**src/rtl/alu_issue_ctrl.sv**
```systemverilog
// Two-requester issue controller that time-shares one ALU: round-robin accept,
// one or two ALU passes (128-bit ops chain the carry), watchdog, held response.
module alu_issue_ctrl #(
    parameter int LEN_DATA     = 64,
    parameter int LEN_TYPE_ALU = 6,
    parameter int LEN_TAG      = 4,
    parameter int TIMEOUT      = 15
) (
    input  logic                    clk,
    input  logic                    rst,
    input  logic                    req0_valid,
    output logic                    req0_ready,
    input  logic [LEN_TYPE_ALU-1:0] req0_code,
    input  logic [LEN_DATA-1:0]     req0_a,
    input  logic [LEN_DATA-1:0]     req0_b,
    input  logic [LEN_DATA-1:0]     req0_ah,
    input  logic [LEN_DATA-1:0]     req0_bh,
    input  logic [LEN_DATA-1:0]     req0_imm,
    input  logic                    req0_cin,
    input  logic                    req0_wide,
    input  logic [LEN_TAG-1:0]      req0_tag,
    input  logic                    req1_valid,
    output logic                    req1_ready,
    input  logic [LEN_TYPE_ALU-1:0] req1_code,
    input  logic [LEN_DATA-1:0]     req1_a,
    input  logic [LEN_DATA-1:0]     req1_b,
    input  logic [LEN_DATA-1:0]     req1_ah,
    input  logic [LEN_DATA-1:0]     req1_bh,
    input  logic [LEN_DATA-1:0]     req1_imm,
    input  logic                    req1_cin,
    input  logic                    req1_wide,
    input  logic [LEN_TAG-1:0]      req1_tag,
    output logic                    alu_en,
    output logic [LEN_TYPE_ALU-1:0] alu_code,
    output logic [LEN_DATA-1:0]     alu_a,
    output logic [LEN_DATA-1:0]     alu_b,
    output logic [LEN_DATA-1:0]     alu_imm,
    output logic                    alu_cin,
    input  logic [LEN_DATA-1:0]     alu_result,
    input  logic                    alu_cout,
    input  logic                    alu_rdy,
    output logic                    rsp_valid,
    input  logic                    rsp_ready,
    output logic                    rsp_id,
    output logic [LEN_TAG-1:0]      rsp_tag,
    output logic [LEN_DATA-1:0]     rsp_result,
    output logic [LEN_DATA-1:0]     rsp_ex_result,
    output logic                    rsp_cout,
    output logic                    rsp_err
);
    localparam int CW = $clog2(TIMEOUT + 1);
    localparam logic [CW-1:0] LAST_WAIT = CW'(TIMEOUT - 1);

    typedef enum logic [2:0] {IDLE, ISSUE_L, WAIT_L, ISSUE_H, WAIT_H, RESP} state_t;

    state_t                  state_q, state_d;
    logic                    ptr_q, ptr_d, id_q, id_d, cin_q, cin_d, wide_q, wide_d;
    logic                    cout_q, cout_d, err_q, err_d;
    logic [LEN_TAG-1:0]      tag_q, tag_d;
    logic [LEN_TYPE_ALU-1:0] code_q, code_d;
    logic [LEN_DATA-1:0]     a_q, a_d, b_q, b_d, ah_q, ah_d, bh_q, bh_d, imm_q, imm_d;
    logic [LEN_DATA-1:0]     res_lo_q, res_lo_d, res_hi_q, res_hi_d;
    logic [CW-1:0]           cnt_q, cnt_d;
    logic                    grant0, grant1;

    always_comb begin
        state_d  = state_q;
        ptr_d    = ptr_q;
        id_d     = id_q;
        cin_d    = cin_q;
        wide_d   = wide_q;
        cout_d   = cout_q;
        err_d    = err_q;
        tag_d    = tag_q;
        code_d   = code_q;
        a_d      = a_q;
        b_d      = b_q;
        ah_d     = ah_q;
        bh_d     = bh_q;
        imm_d    = imm_q;
        res_lo_d = res_lo_q;
        res_hi_d = res_hi_q;
        cnt_d    = cnt_q;

        req0_ready    = 1'b0;
        req1_ready    = 1'b0;
        alu_en        = 1'b0;
        alu_code      = '0;
        alu_a         = '0;
        alu_b         = '0;
        alu_imm       = '0;
        alu_cin       = 1'b0;
        rsp_valid     = 1'b0;
        rsp_id        = 1'b0;
        rsp_tag       = '0;
        rsp_result    = '0;
        rsp_ex_result = '0;
        rsp_cout      = 1'b0;
        rsp_err       = 1'b0;

        // The pointer only matters, and only moves, when both sides contend.
        grant0 = req0_valid && (!req1_valid || !ptr_q);
        grant1 = req1_valid && (!req0_valid || ptr_q);

        case (state_q)
            IDLE: begin
                req0_ready = grant0;
                req1_ready = grant1;
                if (grant0 || grant1) begin
                    id_d     = grant1;
                    ptr_d    = (req0_valid && req1_valid) ? ~ptr_q : ptr_q;
                    code_d   = grant1 ? req1_code : req0_code;
                    a_d      = grant1 ? req1_a    : req0_a;
                    b_d      = grant1 ? req1_b    : req0_b;
                    ah_d     = grant1 ? req1_ah   : req0_ah;
                    bh_d     = grant1 ? req1_bh   : req0_bh;
                    imm_d    = grant1 ? req1_imm  : req0_imm;
                    cin_d    = grant1 ? req1_cin  : req0_cin;
                    wide_d   = grant1 ? req1_wide : req0_wide;
                    tag_d    = grant1 ? req1_tag  : req0_tag;
                    res_lo_d = '0;
                    res_hi_d = '0;
                    cout_d   = 1'b0;
                    err_d    = 1'b0;
                    state_d  = ISSUE_L;
                end
            end
            ISSUE_L, ISSUE_H: begin
                alu_en  = 1'b1;
                cnt_d   = '0;
                state_d = (state_q == ISSUE_L) ? WAIT_L : WAIT_H;
            end
            WAIT_L, WAIT_H: begin
                if (alu_rdy) begin
                    cout_d = alu_cout;
                    if (state_q == WAIT_L) begin
                        res_lo_d = alu_result;
                        state_d  = wide_q ? ISSUE_H : RESP;
                    end else begin
                        res_hi_d = alu_result;
                        state_d  = RESP;
                    end
                end else if (cnt_q == LAST_WAIT) begin
                    res_lo_d = '0;
                    res_hi_d = '0;
                    cout_d   = 1'b0;
                    err_d    = 1'b1;
                    state_d  = RESP;
                end else begin
                    cnt_d = cnt_q + 1'b1;
                end
            end
            RESP: begin
                rsp_valid     = 1'b1;
                rsp_id        = id_q;
                rsp_tag       = tag_q;
                rsp_result    = res_lo_q;
                rsp_ex_result = res_hi_q;
                rsp_cout      = cout_q;
                rsp_err       = err_q;
                if (rsp_ready) begin
                    state_d = IDLE;
                end
            end
            default: state_d = IDLE;
        endcase

        // Operands stay on the ALU bus for the whole pass; the high pass takes the low carry.
        if (state_q == ISSUE_L || state_q == WAIT_L) begin
            alu_code = code_q;
            alu_a    = a_q;
            alu_b    = b_q;
            alu_imm  = imm_q;
            alu_cin  = cin_q;
        end else if (state_q == ISSUE_H || state_q == WAIT_H) begin
            alu_code = code_q;
            alu_a    = ah_q;
            alu_b    = bh_q;
            alu_imm  = imm_q;
            alu_cin  = cout_q;
        end
    end

    always_ff @(posedge clk) begin
        if (rst) begin
            state_q  <= IDLE;
            ptr_q    <= 1'b0;
            id_q     <= 1'b0;
            cin_q    <= 1'b0;
            wide_q   <= 1'b0;
            cout_q   <= 1'b0;
            err_q    <= 1'b0;
            tag_q    <= '0;
            code_q   <= '0;
            a_q      <= '0;
            b_q      <= '0;
            ah_q     <= '0;
            bh_q     <= '0;
            imm_q    <= '0;
            res_lo_q <= '0;
            res_hi_q <= '0;
            cnt_q    <= '0;
        end else begin
            state_q  <= state_d;
            ptr_q    <= ptr_d;
            id_q     <= id_d;
            cin_q    <= cin_d;
            wide_q   <= wide_d;
            cout_q   <= cout_d;
            err_q    <= err_d;
            tag_q    <= tag_d;
            code_q   <= code_d;
            a_q      <= a_d;
            b_q      <= b_d;
            ah_q     <= ah_d;
            bh_q     <= bh_d;
            imm_q    <= imm_d;
            res_lo_q <= res_lo_d;
            res_hi_q <= res_hi_d;
            cnt_q    <= cnt_d;
        end
    end
endmodule
```
**config.mk**
```make
export PLATFORM = ihp-sg13g2
export DESIGN_NAME = alu_issue_ctrl
export DESIGN_NICKNAME = d
export VERILOG_FILES = /design/src/rtl/alu_issue_ctrl.sv
export SDC_FILE = /design/constraint.sdc
export NUM_CORES = 1
export LEC_CHECK = 0
export BUFFER_PORTS_ARGS = -buffer_cell sg13g2_buf_4
export CORE_MARGIN = 30
export CORE_UTILIZATION = 54
export DETAILED_ROUTE_END_ITERATION = 16
export HOLD_SLACK_MARGIN = 0.03
export PLACE_DENSITY = 0.83
export SLEW_MARGIN = 10
export SYNTH_ARGS = -nofsm -noshare
export SYNTH_HDL_FRONTEND = slang
export SYNTH_SLANG_ARGS = --single-unit
```
**constraint.sdc**
```tcl
create_clock -name clk -period 1.5 [get_ports clk]
set_input_delay 0.15 -clock clk [delete_from_list [all_inputs] [get_ports clk]]
set_output_delay 0.15 -clock clk [all_outputs]
set_load 0.1 [all_outputs]
```
**ihp-sg13g2_excerpts/config.mk**
```make
# Some lines of ihp-sg13g2/config.mk
# A value set with ?= is a default, which the design's own settings replace.
export DONT_USE_CELLS += \
sg13g2_lgcp_1 \
sg13g2_sighold \
sg13g2_slgcp_1 \
sg13g2_dfrbp_2
export MIN_ROUTING_LAYER    ?= Metal2
export MAX_ROUTING_LAYER    ?= Metal5
```
**ihp-sg13g2_excerpts/tech.lef**
```lef
# Some lines of ihp-sg13g2/lef/sg13g2_tech.lef
LAYER Metal1
  TYPE ROUTING ;
  DIRECTION HORIZONTAL ;
  PITCH 0.42 ;
  WIDTH 0.16 ;
END Metal1
LAYER Metal2
  TYPE ROUTING ;
  DIRECTION VERTICAL ;
  PITCH 0.48 ;
  WIDTH 0.20 ;
END Metal2
LAYER Metal3
  TYPE ROUTING ;
  DIRECTION HORIZONTAL ;
  PITCH 0.42 ;
  WIDTH 0.20 ;
END Metal3
LAYER Metal4
  TYPE ROUTING ;
  DIRECTION VERTICAL ;
  PITCH 0.48 ;
  WIDTH 0.20 ;
END Metal4
LAYER Metal5
  TYPE ROUTING ;
  DIRECTION HORIZONTAL ;
  PITCH 0.42 ;
  WIDTH 0.20 ;
END Metal5
# Some lines of ihp-sg13g2/lef/sg13g2_stdcell.lef
SITE CoreSite
  CLASS CORE ;
  SIZE 0.48 BY 3.78 ;
END CoreSite
```
**ihp-sg13g2_excerpts/setRC.tcl**
```tcl
# Some lines of ihp-sg13g2/setRC.tcl
# Resistance in kohm and capacitance in pF, per um of wire. Final timing uses extracted values instead.
set_layer_rc -layer Metal2 -resistance 2.53519E-03 -capacitance 1.69121E-04
set_layer_rc -layer Metal3 -resistance 1.54329E-03 -capacitance 1.82832E-04
set_layer_rc -layer Metal4 -resistance 6.31424E-04 -capacitance 1.66454E-04
set_layer_rc -layer Metal5 -resistance 6.84051E-04 -capacitance 8.57431E-05
set_wire_rc -signal -resistance 2.07259E-03 -capacitance 1.73072E-04
set_wire_rc -clock -resistance 2.48603E-03 -capacitance 1.44812E-04
```
**ihp-sg13g2_excerpts/cells.lib**
```liberty
/* Parts of the Liberty data used for synthesis and timing (excerpt, values as in the source). It
   holds, for a selection of cell families, the type with the most total area after synthesis of the
   first run. Some cells of the worst setup path after layout of the first run are included. Delay
   tables are given for some arcs of that path. Of an arc's conditions, only those that set its
   delay on the path are kept. Other cells, attributes and tables are omitted. */
/* ihp-sg13g2/lib/sg13g2_stdcell_typ_1p20V_25C.lib */
library (sg13g2_stdcell_typ_1p20V_25C) {
  delay_model : table_lookup;
  capacitive_load_unit (1,pf);
  leakage_power_unit : "1pW";
  time_unit : "1ns";
  voltage_unit : "1V";
  nom_temperature : 25;
  nom_voltage : 1.2;
  operating_conditions (sg13g2_stdcell_typ_1p20V_25C) {
    process : 1;
    temperature : 25;
    voltage : 1.2;
  }
  lu_table_template (TIMING_DELAY_7x7ds1) {
    variable_1 : input_net_transition;
    variable_2 : total_output_net_capacitance;
  }
  cell (sg13g2_and3_1) {
    area : 12.7008;
    cell_leakage_power : 146.662;
    pin (X) {
      direction : "output";
      function : "(A*B*C)";
    }
    pin (A) {
      direction : "input";
      capacitance : 0.00253572;
      rise_capacitance : 0.0025286;
      fall_capacitance : 0.00254283;
    }
    pin (B) {
      direction : "input";
      capacitance : 0.00251441;
      rise_capacitance : 0.00255653;
      fall_capacitance : 0.00247229;
    }
    pin (C) {
      direction : "input";
      capacitance : 0.00252248;
      rise_capacitance : 0.00257661;
      fall_capacitance : 0.00246835;
    }
  }
  cell (sg13g2_buf_2) {
    area : 9.072;
    pin (X) {
      direction : "output";
      function : "A";
      timing () {
        related_pin : "A";
        timing_sense : positive_unate;
        timing_type : combinational;
        cell_rise (TIMING_DELAY_7x7ds1) {
          index_1 ("0.0186, 0.0966, 0.174, 0.3294, 0.6408, 1.263, 2.5074");
          index_2 ("0.001, 0.0468, 0.078, 0.1296, 0.216, 0.36, 0.6");
          values ( \
            "0.0560683, 0.126202, 0.169967, 0.241918, 0.362315, 0.562233, 0.895548", \
            "0.0935084, 0.164723, 0.20844, 0.280341, 0.400506, 0.601202, 0.934418", \
            "0.117733, 0.190429, 0.234213, 0.306203, 0.42641, 0.626761, 0.960431", \
            "0.152792, 0.229717, 0.272788, 0.344359, 0.46425, 0.664215, 0.997503", \
            "0.200937, 0.287749, 0.330368, 0.401223, 0.520785, 0.719891, 1.05289", \
            "0.26609, 0.368462, 0.411913, 0.48229, 0.601108, 0.800279, 1.13212", \
            "0.354724, 0.48041, 0.528316, 0.600564, 0.719995, 0.917843, 1.24889" \
          );
        }
      }
    }
    pin (A) {
      direction : "input";
      capacitance : 0.00261926;
      rise_capacitance : 0.002663;
      fall_capacitance : 0.00257552;
    }
  }
  cell (sg13g2_dfrbpq_1) {
    area : 48.9888;
    cell_leakage_power : 510.516;
    pin (Q) {
      direction : "output";
      function : "IQ";
    }
    pin (CLK) {
      direction : "input";
      capacitance : 0.00276968;
      rise_capacitance : 0.00296935;
      fall_capacitance : 0.00253673;
    }
    pin (D) {
      direction : "input";
      capacitance : 0.00141962;
      rise_capacitance : 0.00140953;
      fall_capacitance : 0.00142972;
    }
    pin (RESET_B) {
      direction : "input";
      capacitance : 0.00508666;
      rise_capacitance : 0.00509659;
      fall_capacitance : 0.00507838;
    }
    ff (IQ,IQN) {
      clear : "RESET_B'";
      clocked_on : "CLK";
      next_state : "D";
    }
  }
  cell (sg13g2_dfrbpq_2) {
    area : 50.8032;
    pin (Q) {
      direction : "output";
      function : "IQ";
      timing () {
        related_pin : "CLK";
        timing_sense : non_unate;
        timing_type : rising_edge;
        cell_rise (TIMING_DELAY_7x7ds1) {
          index_1 ("0.0186, 0.0966, 0.174, 0.3294, 0.6408, 1.263, 2.5074");
          index_2 ("0.001, 0.0468, 0.078, 0.1296, 0.216, 0.36, 0.6");
          values ( \
            "0.167479, 0.239245, 0.282804, 0.354412, 0.474129, 0.673521, 1.006", \
            "0.205028, 0.276785, 0.320311, 0.392013, 0.511729, 0.711206, 1.04357", \
            "0.230715, 0.302456, 0.345941, 0.417511, 0.537241, 0.736556, 1.0695", \
            "0.269105, 0.340814, 0.384362, 0.455974, 0.575667, 0.774967, 1.10725", \
            "0.3243, 0.396061, 0.439583, 0.511148, 0.630938, 0.830225, 1.16242", \
            "0.400433, 0.47233, 0.515871, 0.587529, 0.707205, 0.906748, 1.23883", \
            "0.502744, 0.575123, 0.618683, 0.690349, 0.810033, 1.00941, 1.34157" \
          );
        }
      }
    }
    pin (CLK) {
      direction : "input";
      capacitance : 0.00277906;
      rise_capacitance : 0.00297907;
      fall_capacitance : 0.00254571;
    }
    pin (D) {
      direction : "input";
      capacitance : 0.00142328;
      rise_capacitance : 0.00141333;
      fall_capacitance : 0.00143324;
    }
    pin (RESET_B) {
      direction : "input";
      capacitance : 0.00513072;
      rise_capacitance : 0.00514108;
      fall_capacitance : 0.00512209;
    }
    ff (IQ,IQN) {
      clear : "RESET_B'";
      clocked_on : "CLK";
      next_state : "D";
    }
  }
  cell (sg13g2_nor3_2) {
    area : 16.3296;
    cell_leakage_power : 185.71;
    pin (Y) {
      direction : "output";
      function : "!(A+B+C)";
    }
    pin (A) {
      direction : "input";
      capacitance : 0.00575969;
      rise_capacitance : 0.00569391;
      fall_capacitance : 0.00582547;
    }
    pin (B) {
      direction : "input";
      capacitance : 0.0057518;
      rise_capacitance : 0.00575015;
      fall_capacitance : 0.00575344;
    }
    pin (C) {
      direction : "input";
      capacitance : 0.00557185;
      rise_capacitance : 0.00574315;
      fall_capacitance : 0.00540054;
    }
  }
  cell (sg13g2_o21ai_1) {
    area : 9.072;
    pin (Y) {
      direction : "output";
      function : "!((A1+A2)*B1)";
      timing () {
        related_pin : "B1";
        timing_sense : negative_unate;
        timing_type : combinational;
        when : "(!A1 * A2)";
        cell_fall (TIMING_DELAY_7x7ds1) {
          index_1 ("0.0186, 0.0966, 0.174, 0.3294, 0.6408, 1.263, 2.5074");
          index_2 ("0.001, 0.0234, 0.039, 0.0648, 0.108, 0.18, 0.3");
          values ( \
            "0.0305325, 0.125421, 0.189685, 0.295857, 0.473533, 0.769475, 1.2627", \
            "0.0513187, 0.164905, 0.230136, 0.336448, 0.514298, 0.81075, 1.30396", \
            "0.0623565, 0.198658, 0.268314, 0.376429, 0.554242, 0.850408, 1.34397", \
            "0.0764785, 0.250706, 0.332275, 0.450627, 0.633447, 0.929889, 1.42266", \
            "0.0946925, 0.325776, 0.429484, 0.57201, 0.778373, 1.08925, 1.58432", \
            "0.116567, 0.429012, 0.565673, 0.750947, 1.00547, 1.36629, 1.89842", \
            "0.139551, 0.558188, 0.747135, 0.995308, 1.33004, 1.78661, 2.42144" \
          );
        }
      }
    }
    pin (A1) {
      direction : "input";
      capacitance : 0.00337155;
      rise_capacitance : 0.00346418;
      fall_capacitance : 0.00327892;
    }
    pin (A2) {
      direction : "input";
      capacitance : 0.0033406;
      rise_capacitance : 0.00352754;
      fall_capacitance : 0.00315366;
    }
    pin (B1) {
      direction : "input";
      capacitance : 0.00320963;
      rise_capacitance : 0.00329962;
      fall_capacitance : 0.00311964;
    }
  }
}
```
==> The excerpt's cells in the synthesized netlist of the first run <==
{ "synth_cell_usage": {"columns": ["cell", "n", "total_area_um2"], "rows": [
  ["dfrbpq_1", 471, 23073.7],
  ["nor3_2", 283, 4621.3],
  ["and3_1", 332, 4216.7],
  ["buf_2", 104, 943.5],
  ["o21ai_1", 11, 99.8],
  ["other types (30)", 2499, 23977.7],
  ["total", 3700, 56932.6]
]} }

==> Slew, load and delay along the final worst setup path of the first run <==
With extracted wires. A load is pins plus wire; the timer also models wire resistance, so a delay can differ from the table's value at that load.
{ "layout_launch": {"path_type": "reg-to-reg", "launch_clock_arrival_ns": 0.3206} }
{ "layout_arcs": {"columns": ["cell", "arc", "edges", "input_wire_delay_ns", "input_slew_ns", "load_cap_pF", "arc_delay_ns", "out_arrival_ns"], "rows": [
  ["dfrbpq_2", "CLK to Q", "rise to rise", 0.0000, 0.0256, 0.0303, 0.2166, 0.5373],
  ["buf_8", "A to X", "rise to rise", 0.0003, 0.0724, 0.0161, 0.0879, 0.6255],
  ["buf_1", "A to X", "rise to rise", 0.0000, 0.0239, 0.0090, 0.0753, 0.7008],
  ["buf_1", "A to X", "rise to rise", 0.0002, 0.0451, 0.0115, 0.0918, 0.7928],
  ["buf_2", "A to X", "rise to rise", 0.0002, 0.0556, 0.0314, 0.1206, 0.9136],
  ["nor2b_1", "B_N to Y", "rise to rise", 0.0005, 0.0737, 0.0119, 0.1595, 1.0735],
  ["o21ai_1", "B1 to Y", "rise to fall", 0.0002, 0.1164, 0.0124, 0.1147, 1.1884],
  ["a22oi_1", "B2 to Y", "fall to rise", 0.0002, 0.0955, 0.0117, 0.1432, 1.3318],
  ["buf_2", "A to X", "rise to rise", 0.0001, 0.1344, 0.0226, 0.1390, 1.4709],
  ["buf_4", "A to X", "rise to rise", 0.0005, 0.0588, 0.0680, 0.1463, 1.6178],
  ["buf_4", "A to X", "rise to rise", 0.0017, 0.0827, 0.0708, 0.1619, 1.7814],
  ["mux2_1", "S to X", "rise to fall", 0.0017, 0.0861, 0.0155, 0.2100, 1.9931]
]} }
{ "layout_capture": {"t_arrival_ns": 1.9935, "t_required_ns": 1.6979, "slack_ns": -0.2956} }

==> run_results.csv, run 1 <==
group,metric,value,unit
setup_path,worstPathMaxFanout,8,
sta,min_period_over_period,119.7,%
setup_path,crit_arrival,1.99,ns
setup_path,slowest_stage,"dfrbpq_2",
setup_path,path_class,"flip-flop to flip-flop",
global_routing,grt_overflow_total,0,
yosys,yosys-top-cells-area,"dfrbpq_1 (41%), nor3_2 (8.1%), and3_1 (7.4%), nor3_1 (6.2%), a21oi_1 (5.4%)",
clocking,clk_latency,0.34,ns
setup_path,required,1.70,ns
cells_and_area,area_delta_synth_final,56.22,%
sta,clock_skew,0.01499,ns
routing,ant_nets,0,
yosys,syn_area_per_cell,15.39,µm²
routing,wl_metal4,41.05,mm
clocking,clkSinkCount,471,
floorplanning,die_x,384.7,µm
sta,setup_violations,545,
placed_design,place_area,0.07602,mm²
min_path,hold_class,"input port to flip-flop",
setup_path,r2r_setup_slack,-0.30,ns
cells_and_area,drive_above_1_share,32.64,%
placed_design,port_buffers,1072,
yosys,synth_ff_type,"dfrbpq_1",
routing,wl_per_cell,44.04,µm
setup_path,slowest_delay,0.22,ns
routing,drt-total-wl,252.8,mm
cells_and_area,seq_area,0.02308,mm²
yosys,ys_warn_count,1,
sta,drv_fanout,1,
sta,slew_headroom,85.96,%
global_routing,grt_pass1_wl,300.2,mm
routing,dr.first_iter.drc_count,4703,
clocking,ctsRootBufferMaster,"buf_16",
floorplanning,taps,0,
yosys,synth_area_leader_cell,"dfrbpq_1",
yosys,synth_seq_cells,471,
sta,grt_setup_unrepaired,"yes",
clocking,clk_pin_slew,0.03,ns
routing,drc_errors,0,
placed_design,routabilityCongestion,0.6580,
global_routing,grt_pass1_vias,34190,
sta,tightest_slew,0.3520,ns
yosys,ys_types,35,
status,violations,"max-fanout violations, negative setup slack",
clocking,cts_tree,"done",
floorplanning,rows,85,
global_routing,antenna_found_initial,1,
floorplanning,core,0.1041,mm²
status,status,"finished with violations",
routing,vias,38810,
power,ir_worst_vdd,0.01577,V
setup_path,cp-start-kind,"flip-flop",
placed_design,dp_slack,-0.03626,ns
floorplanning,die_area,0.1480,mm²
routing,vias_per_cell,6.761,
cells_and_area,postLayoutCellArea,0.08895,mm²
sta,fin_ws,-0.2956,ns
routing,routed-wl-metal3,95.07,mm
yosys,ys_seq_area_share,40.53,%
setup_path,endpoint_kind,"flip-flop",
cells_and_area,nets,6470,
cells_and_area,fill_cells,2944,
clocking,cts_buffer_depth,3,
floorplanning,ios,1073,
routing,wl_metal2,114.1,mm
routing,drt_first_pass_iters,7,
yosys,syn_inst,3700,
sta,whs,0.08318,ns
yosys,synth.most_common_cell,"dfrbpq_1",
power,power_per_cell_area,574.7,mW/mm²
yosys,synth_common_cells,"dfrbpq_1 (471), inv_1 (465), nor3_1 (390), a21oi_1 (342), nor2_1 (339)",
clocking,htreeDepth,4,
floorplanning,die_h,384.7,µm
floorplanning,start_util,54.69,%
power,cellLeakagePower,2.113,µW
setup_path,crit_chain,"buf_8 > buf_1 > buf_1 > buf_2 > nor2b_1 > o21ai_1 > a22oi_1 > buf_2 > buf_4 > buf_4 > mux2_1",
global_routing,grt_max_degree,17,
yosys,syn_area,0.05694,mm²
sta,finalCriticalPeriod,1.796,ns
job,cap_viol_max_count,0,
clocking,cts_buffers,76,
sta,hold_viol,0,
placed_design,dp_hpwl,164.4,mm
power,total_power,51120,µW
sta,max_freq,556.9,MHz
global_routing,track_usage,18.44,%
sta,final_max_slew_viol_count,0,
cells_and_area,multi_input_area,0.02635,mm²
yosys,synth_top_area_share,40.53,%
worst paths after layout:
check,startpoint,to,depth (start not counted)
worst max-delay path,state_q[1]$_SDFFE_PP0P_,res_lo_q[38]$_SDFFE_PP0P_,11
worst min-delay path,req0_cin,cin_q$_SDFFE_PP0P_,5
worst max register to register,state_q[1]$_SDFFE_PP0P_,res_lo_q[38]$_SDFFE_PP0P_,11
worst min register to register,id_q$_SDFFE_PP0P_,id_q$_SDFFE_PP0P_,2
final cells by class:
cell class	count	share of cell area, %
Antenna cell	1	0.006119
Clock buffer	81	4.131
Multi-Input combinational cell	2399	29.63
Tie cell	471	3.843
Sequential cell	471	25.95
Clock inverter	1	0.006119
Timing Repair Buffer	1850	33.53
Inverter	466	2.909
repair_timing:
action,CTS,global route
resized for setup,495,335
hold buffers,79,16
endpoints found under the hold margin,113,22
setup buffers,49,39
endpoints found under the setup margin,341,562
pin swaps,65,50
logic make-up after synthesis:
kind of cell / synth area share, %
AND/OR/NAND/NOR: 33.03
buffers and inverters: 13.96
AO/OA/AOI/OAI: 8.248
flip-flops: 40.53
multiplexers: 4.124
XOR/XNOR: 0.1020
other: 0.01275
cells in the final DEF (no fill, tap or decap), types with 134 or more instances in the layout:
master / Yosys / final
buf_8: 99 / 364
nor3_1: 390 / 382
inv_1: 465 / 441
nor3_2: 283 / 291
buf_16: 20 / 182
buf_1: 112 / 428
buf_4: 28 / 768
a21oi_1: 342 / 339
dfrbpq_1: 471 / 468
and3_1: 332 / 332
nor2_1: 339 / 337
and2_1: 271 / 215
a22oi_1: 134 / 134
tiehi: 1 / 471
through the flow:
stage | setup TNS [ns] | utilization [%] | std cells
2_1_floorplan | -11.46 | - | 4170
3_3_place_gp | 0 | 73.01 | 5489
3_5_place_dp | -0.1952 | 73.03 | 5491
4_1_cts | -10.67 | 81.88 | 5700
5_1_grt | -105.09 | 85.44 | 5740
6_report | -44.26 | 85.44 | 5740
metal layers:
metal	global-route usage [%]	share of wire (%)	vias to the layer above
Metal1	-	-	16260
Metal2	45.64	45	18470
Metal3	26.91	38	3824
Metal4	3.280	16	256
Metal5	0.1192	1.0	-
registers in the layout (all words and copies together), names as in the netlist:
signal / count
b_q: 64
cin_q: 1
cnt_q: 4
code_q: 6
ah_q: 64
state_q: 3
tag_q: 4
res_hi_q: 64
wide_q: 1
a_q: 64
res_lo_q: 64
bh_q: 64
id_q: 1
cout_q: 1
imm_q: 64
err_q: 1
ptr_q: 1
power by group:
group          internal, µW  switching, µW  total [µW]
clock network          7850           4410       12300
logic                  7810          10500       18300
registers             19600            929       20500
total                 35200          15900       51100
critical path: cells and delay by family (launching register included):
family          cells  cell delay [ns]
mux                 1             0.21
simple gates        1             0.16
buf+inv             7             0.83
compound gates      2             0.25
flops               1             0.22
Note: power is estimated with default switching activity, not from simulation.
==> inputs of run 2 (changes only) <==
- ABC_AREA: unset -> 1
- CORE_UTILIZATION: 54 -> 52
==> run 2 against run 1 <==
The flow now stops in 5_1_grt. Synthesized area shrank 13%. Synthesized cell count fell by 9.8%.
==> run_results.csv, run 2 <==
group,metric,value,unit
floorplanning,die_x,368.0,µm
status,firstError,"[ERROR DPL-0038] Utilization greater than 100%, impossible to legalize",
yosys,synth_top_area_share,46.78,%
yosys,syn_area_per_cell,14.78,µm²
yosys,synth.most_common_cell,"nand2_1",
yosys,ys_types,26,
placed_design,routabilityCongestion,0.6978,
clocking,ctsRootBufferMaster,"buf_16",
floorplanning,start_util,52.36,%
placed_design,port_buffers,1072,
clocking,htreeDepth,4,
yosys,ys_warn_count,1,
yosys,yosys-top-cells-area,"dfrbpq_1 (47%), a21oi_1 (10%), nand2_1 (9.7%), o21ai_1 (6.2%), a221oi_1 (3.8%)",
yosys,ys_seq_area_share,46.78,%
placed_design,place_area,0.07010,mm²
global_routing,grt_max_degree,17,
sta,worst_endpoint_kind,"top-level output",
placed_design,dp_hpwl,174.0,mm
yosys,synth_common_cells,"nand2_1 (660), a21oi_1 (552), dfrbpq_1 (471), o21ai_1 (335), inv_1 (273)",
clocking,cts_buffers,76,
yosys,syn_inst,3338,
yosys,synth_ff_type,"dfrbpq_1",
floorplanning,ios,1073,
clocking,clkSinkCount,471,
yosys,synth_area_leader_cell,"dfrbpq_1",
yosys,syn_area,0.04933,mm²
status,status,"aborted with a tool error",
status,stop_stage,"5_1_grt",
yosys,synth_seq_cells,471,
floorplanning,rows,81,
sta,worst_endpoint,"alu_b[50]",
floorplanning,die_h,368.0,µm
clocking,cts_buffer_depth,3,
## run 2: cell types whose count changed after synthesis, sizes merged, moves of 133 or more
cell   change
and3     -332
and2     -271
a22oi    -133
inv      -189
nand2    +772
o21ai    +324
a21oi    +260
nor3     -669
## run 2: through the flow
stage | util [%] | hold WS, ns | cells | worst slack (ns)
2_1_floorplan | - | 0.2557 | 3808 | -0.4732
3_3_place_gp | 74.37 | 0.2916 | 5134 | -0.1031
3_5_place_dp | 74.41 | 0.2911 | 5140 | -0.1555
4_1_cts | 96.67 | 0.03011 | 5934 | -0.2841
## run 2: timing repair
| item | in CTS |
|---|---|
| setup buffers | 51 |
| resized for setup | 722 |
| setup endpoints to repair | 354 |
| pin swaps | 53 |
| hold buffers | 667 |
| endpoints found under the hold margin | 388 |
## run 2: cell families after synthesis
| group | share of synthesized area, % |
|---|---|
| and+or+nand+nor | 20.69 |
| buffers and inverters | 10.89 |
| other | 0.01471 |
| AOI/OAI and AO/OA | 21.63 |
| DFF | 46.78 |
==> inputs of run 3 (changes only) <==
- CORE_UTILIZATION: 52 -> 40
- HOLD_SLACK_MARGIN: 0.03 -> unset
- PLACE_DENSITY: 0.83 -> unset
- PLACE_DENSITY_LB_ADDON: unset -> 0.15
==> run 3 against run 2 <==
Synthesized cell count did not move. Synthesized area did not move. The flow now finishes, with violations (max-fanout violations, negative setup slack).
==> run_results.csv, run 3 <==
group,metric,value,unit
floorplanning,die_x,411.2,µm
power,p_int,48790,µW
status,status,"finished with violations",
floorplanning,start_util,40.43,%
yosys,ys_seq_area_share,46.78,%
power,power.share.switching,37.21,%
power,pwr-share-comb,52.2,%
power,p_seq_share,32.3,%
sta,min_period_over_period,111.7,%
routing,drc_errors,0,
job,cap_viol_max_count,0,
global_routing,grt_pass1_wl,300.6,mm
setup_path,r2r_start,"state_q[2]$_SDFFE_PP0P_",
placed_design,port_buffers,1072,
setup_path,r2r_setup_slack,-0.14,ns
yosys,ys_types,26,
global_routing,grt_max_degree,17,
status,violations,"max-fanout violations, negative setup slack",
yosys,synth_top_area_share,46.78,%
yosys,ys_warn_count,1,
cells_and_area,num_antenna_cells,0,
placed_design,dp_hpwl,161.7,mm
global_routing,track_usage,16.06,%
clocking,cts_buffer_depth,3,
setup_path,crit_start,"state_q[0]$_SDFFE_PP0P_",
setup_path,worst-path-stages,11,
yosys,syn_inst,3338,
setup_path,rr_endpoint,"res_lo_q[9]$_SDFFE_PP0P_",
power,ir_worst_vdd,0.03139,V
setup_path,slowest_stage,"dfrbpq_2",
routing,vias_per_cell,5.959,
power,clockPowerShare,15.5,%
routing,dr.first_iter.drc_count,3782,
sta,finalCriticalPeriod,1.676,ns
global_routing,grt_pass1_vias,34170,
floorplanning,die_h,411.2,µm
cells_and_area,drive_above_1_share,35.72,%
power,switchingPower,28920,µW
setup_path,required,1.35,ns
setup_path,worstPathMaxFanout,7,
yosys,synth.most_common_cell,"nand2_1",
sta,drv_fanout,1,
cells_and_area,layout_common_cells,"buf_4 (779), dlygate4sd3_1 (605), nand2_1 (557)",
clocking,clk_latency,0.34,ns
cells_and_area,fin_util,75.01,%
setup_path,critPathCapture,"alu_a[29]",
sta,hold_viol,0,
setup_path,path_class,"flip-flop to output port",
cells_and_area,final_common_cell,"buf_4",
sta,slew_headroom,89.99,%
sta,final_max_slew_viol_count,0,
yosys,syn_area,0.04933,mm²
cells_and_area,area_delta_synth_final,85.54,%
routing,drt_first_pass_iters,5,
global_routing,antenna_found_initial,1,
setup_path,crit_chain,"inv_4 > nor2_2 > inv_2 > o21ai_1 > buf_8 > buf_16 > buf_16 > buf_16 > nand2_2 > o21ai_1 > buf_8",
sta,grt_setup_unrepaired,"yes",
setup_path,cp-start-kind,"flip-flop",
sta,tns,-35.72,ns
floorplanning,rows,92,
power,cellLeakagePower,3.090,µW
clocking,htreeDepth,4,
yosys,syn_area_per_cell,14.78,µm²
cells_and_area,fill_cells,4724,
setup_path,crit_top_cell,"buf_16",
setup_path,endpoint_kind,"output port",
routing,vias,35060,
global_routing,grt_overflow_total,0,
yosys,synth_common_cells,"nand2_1 (660), a21oi_1 (552), dfrbpq_1 (471), o21ai_1 (335), inv_1 (273)",
floorplanning,core,0.1220,mm²
setup_path,crit_family,"buffers and inverters",
floorplanning,die_area,0.1691,mm²
setup_path,reg2regPathDepth,15,
sta,setup_violations,433,
yosys,synth_area_leader_cell,"dfrbpq_1",
sta,fin_ws,-0.1756,ns
min_path,hold_class,"input port to flip-flop",
routing,wl_per_cell,38.06,µm
routing,ant_nets,0,
floorplanning,ios,1073,
power,power_per_cell_area,849.0,mW/mm²
clocking,clkSinkCount,471,
placed_design,routabilityCongestion,0.6444,
clocking,cts_buffers,76,
clocking,clk_pin_slew,0.02,ns
yosys,yosys-top-cells-area,"dfrbpq_1 (47%), a21oi_1 (10%), nand2_1 (9.7%), o21ai_1 (6.2%), a221oi_1 (3.8%)",
sta,max_freq,596.8,MHz
sta,tightest_slew,0.2509,ns
setup_path,slowest_delay,0.20,ns
sta,clock_skew,0.009124,ns
floorplanning,taps,0,
clocking,cts_tree,"done",
cells_and_area,nets,6615,
clocking,ctsRootBufferMaster,"buf_16",
setup_path,critPathBufInv,7,
setup_path,crit_arrival,1.53,ns
routing,drt-total-wl,223.9,mm
yosys,synth_seq_cells,471,
yosys,synth_ff_type,"dfrbpq_1",
## run 3: cell counts after synthesis
Identical to the previous run, type by type.
## run 3: repair_timing
action / 4_1_cts / 5_1_grt
pin swaps: 44 / 48
setup buffers: 46 / 46
endpoints found under the setup margin: 361 / 537
hold endpoints to repair: 373 / 3
gates resized for setup: 595 / 330
hold buffers: 602 / 3
## run 3: worst min path at each step
stage	end	startpoint	cells past startpoint	slack, ns
after floorplan	bh_q[63]$_SDFFE_PP0P_	req1_bh[63]	2	0.26
after global placement	cnt_q[2]$_SDFFE_PP0P_	cnt_q[2]$_SDFFE_PP0P_	2	0.29
after detailed placement	cnt_q[1]$_SDFFE_PP0P_	cnt_q[1]$_SDFFE_PP0P_	2	0.29
after CTS	code_q[0]$_SDFFE_PP0P_	req0_code[0]	3	0.00008
after global routing	bh_q[50]$_SDFFE_PP0P_	req0_bh[50]	3	-0.0007
final	b_q[58]$_SDFFE_PP0P_	req1_b[58]	3	0.04
## run 3: worst min-delay path: cells and delay by family
kind	cells	cell delay, ns
buffers and inverters	1	0.06
and+or+nand+nor	1	0.05
AOI/OAI and AO/OA	1	0.07
## run 3: layer usage
layer	share of wire (%)	track usage, %	up-vias	wire (µm)
Metal5	0.46	0.1827	-	1028
Metal1	-	-	16010	-
Metal2	49	39.47	16630	108900
Metal3	40	23.59	2359	90040
Metal4	11	2.828	60	23970
## run 3: power by group through the flow
| stage | clock [µW] | sequential, µW | combinational (µW) |
|---|---|---|---|
| after global routing | 12500 | 25400 | 42700 |
| after floorplan | 0 | 24500 | 22800 |
| after CTS | 12000 | 24900 | 37100 |
| after detailed placement | 0 | 25000 | 30500 |
| final | 12000 | 25100 | 40500 |
| after global placement | 0 | 24900 | 30100 |
## run 3: kinds of logic after synthesis
group / count (synthesis) / share of synthesized area, %
and+or+nand+nor: 1221 / 20.69
buffers and inverters: 577 / 10.89
AOI/OAI and AO/OA: 1068 / 21.63
other: 1 / 0.01471
DFF: 471 / 46.78
## run 3: layout make-up
type,count,area (µm²),area share (%)
clock buffer,81,3674,4.014
clock inverter,1,5.443,0.005947
inverter,277,1544,1.687
multi-input combinational,2289,22030,24.07
sequential,471,23080,25.22
tie,471,3418,3.735
timing repair buffer,2294,37780,41.28
## run 3: through the flow
| stage | instances | hold slack, ns | setup WS (ns) | power, µW | instance area [µm²] |
|---|---|---|---|---|---|
| after floorplan | 3808 | 0.2557 | -0.4732 | 47250 | 53040 |
| after global placement | 5117 | 0.2928 | 0.004225 | 55010 | 69860 |
| after detailed placement | 5123 | 0.2907 | -0.1461 | 55430 | 69910 |
| after CTS | 5853 | 0.00008113 | -0.2055 | 74010 | 88820 |
| after global routing | 5884 | -0.0007251 | -0.3474 | 80570 | 91530 |
| final | 5884 | 0.03975 | -0.1756 | 77710 | 91530 |
==> inputs of run 4 (changes only) <==
- PLACE_DENSITY: unset -> 0.68
- PLACE_DENSITY_LB_ADDON: 0.15 -> unset
- clock period: 1.5 -> 2.05 ns (I/O delays scaled with it)
==> run 4 against run 3 <==
The run ends with max-fanout violations unresolved. Design area decreased by 17%. Final cell count decreased by 9.1%. Combinational power decreased by 45%. Hold slack improved by 0.015 ns. Via count decreased by 15%. Utilization decreased by 13 points. Routed wire length decreased by 13%. Clock-buffer cell count unchanged. Global-route usage decreased by 1.6 points. Non-clock buffer count decreased by 538.
==> run_results.csv, run 4 (synthesis gave the netlist of run 3 again) <==
group,metric,value,unit
clocking,cts_tree,"done",
routing,wl_metal2,95.97,mm
routing,routed-wl-metal3,88.11,mm
floorplanning,start_util,40.43,%
sta,drv_fanout,1,
cells_and_area,area_delta_synth_final,53.91,%
sta,hold_viol,0,
cells_and_area,num_antenna_cells,0,
sta,max_freq,521.6,MHz
floorplanning,die_h,411.2,µm
routing,dr.first_iter.drc_count,2276,
routing,vias_per_cell,5.594,
cells_and_area,nets,6077,
routing,drc_errors,0,
floorplanning,ios,1073,
routing,drt_first_pass_iters,7,
clocking,cts_buffer_depth,3,
floorplanning,die_x,411.2,µm
routing,drt-total-wl,194.7,mm
floorplanning,taps,0,
power,ir_worst_vdd,0.03761,V
sta,clock_skew,0.007173,ns
setup_path,crit_chain,"inv_2 > nor2_2 > inv_2 > o21ai_1 > buf_1 > buf_4 > buf_2 > buf_2 > nand2_1 > o21ai_1 > buf_8",
sta,final_max_slew_viol_count,0,
cells_and_area,final_common_cell,"buf_4",
placed_design,routabilityCongestion,0.6615,
global_routing,grt_max_degree,17,
clocking,clk_latency,0.34,ns
setup_path,endpoint_kind,"output port",
global_routing,grt_pass1_wl,266.0,mm
floorplanning,core,0.1220,mm²
sta,min_period_over_period,93.53,%
sta,grt_setup_unrepaired,"yes",
cells_and_area,fin_util,62.22,%
setup_path,path_class,"flip-flop to output port",
global_routing,grt_pass1_vias,30360,
routing,vias,29910,
power,power_per_cell_area,649.9,mW/mm²
status,status,"finished with violations",
placed_design,dp_cells,5069,
power,cellLeakagePower,3.534,µW
min_path,hold_class,"input port to flip-flop",
placed_design,port_buffers,1072,
clocking,clk_pin_slew,0.02,ns
sta,fin_ws,0.1327,ns
setup_path,critPathBufInv,7,
setup_path,worstPathMaxFanout,6,
sta,tightest_slew,0.6060,ns
sta,setup_violations,0,
cells_and_area,final_cells,5346,
setup_path,crit_family,"buffers and inverters",
global_routing,track_usage,14.47,%
cells_and_area,layout_common_cells,"buf_4 (1035), nand2_1 (660), a21oi_1 (552)",
setup_path,slowest_stage,"dfrbpq_1",
routing,wl_per_cell,36.43,µm
setup_path,cp-start-kind,"flip-flop",
status,violations,"max-fanout violations",
setup_path,r2r_setup_slack,0.15,ns
sta,slew_headroom,75.83,%
cells_and_area,fill_cells,6370,
setup_path,required,1.85,ns
setup_path,crit_arrival,1.71,ns
floorplanning,rows,92,
clocking,htreeDepth,4,
routing,ant_nets,0,
clocking,clkSinkCount,471,
setup_path,slowest_delay,0.21,ns
routing,wl_metal4,10.48,mm
clocking,cts_buffers,76,
global_routing,grt_overflow_total,0,
clocking,ctsRootBufferMaster,"buf_16",
placed_design,dp_hpwl,166.9,mm
global_routing,antenna_found_initial,1,
cells_and_area,drive_above_1_share,29.89,%
sta,whs,0.05437,ns
sta,finalCriticalPeriod,1.917,ns
floorplanning,die_area,0.1691,mm²
job,cap_viol_max_count,0,
placed_design,dp_slack,0.1475,ns
## run 4: cell types whose count changed in the layout (fill, tap and decap cells not counted), sizes merged
| cell | before | now |
|---|---|---|
| buf | 1770 | 1645 |
| dlygate4sd3 | 605 | 192 |
## run 4: worst paths after layout
check / start / end / depth (start not counted)
max: state_q[0]$_SDFFE_PP0P_ / alu_a[34] / 11
min: req1_bh[3] / bh_q[3]$_SDFFE_PP0P_ / 3
max reg2reg: state_q[1]$_SDFFE_PP0P_ / imm_q[3]$_SDFFE_PP0P_ / 11
min reg2reg: cnt_q[1]$_SDFFE_PP0P_ / cnt_q[1]$_SDFFE_PP0P_ / 2
## run 4: final cells by class
cell class / count / area, µm² / area share [%]
Inverter: 277 / 1533 / 2.019
Timing Repair Buffer: 1756 / 23320 / 30.72
Clock buffer: 81 / 3674 / 4.839
Multi-Input combinational cell: 2289 / 20890 / 27.52
Clock inverter: 1 / 5.443 / 0.007169
Sequential cell: 471 / 23080 / 30.39
Tie cell: 471 / 3418 / 4.502
## run 4: power by group
part	switching (µW)	internal, µW
clock	2990	5740
combinational	15000	7380
sequential	936	17300
## run 4: stage by stage
step	TNS, ns	power (µW)	area [µm²]
final	0	49340	75920
after floorplan	-3.378	34510	52740
after CTS	-0.03546	48920	75390
after global placement	0	39280	68460
after global routing	-0.04258	51490	75920
after detailed placement	0	39570	68460
## run 4: metal layers
| metal | track usage, % | up-vias | part of all wire [%] |
|---|---|---|---|
| Metal1 | - | 14910 | - |
| Metal2 | 34.30 | 13920 | 49 |
| Metal3 | 23.59 | 1052 | 45 |
| Metal4 | 1.111 | 26 | 5.4 |
| Metal5 | 0 | - | 0.096 |
## run 4: repair_timing
action | CTS | global route
endpoints found under the hold margin | 197 | 11
resized for setup | 48 | 59
setup buffers | 0 | 3
pin swaps | 3 | 9
hold buffers | 181 | 11
endpoints found under the setup margin | 99 | 171
## run 4: worst min-delay path: cells and delay by family
family,cells,cell delay [ns]
AO/OA/AOI/OAI,1,0.05
buffers and inverters,1,0.06
AND/OR/NAND/NOR,1,0.03
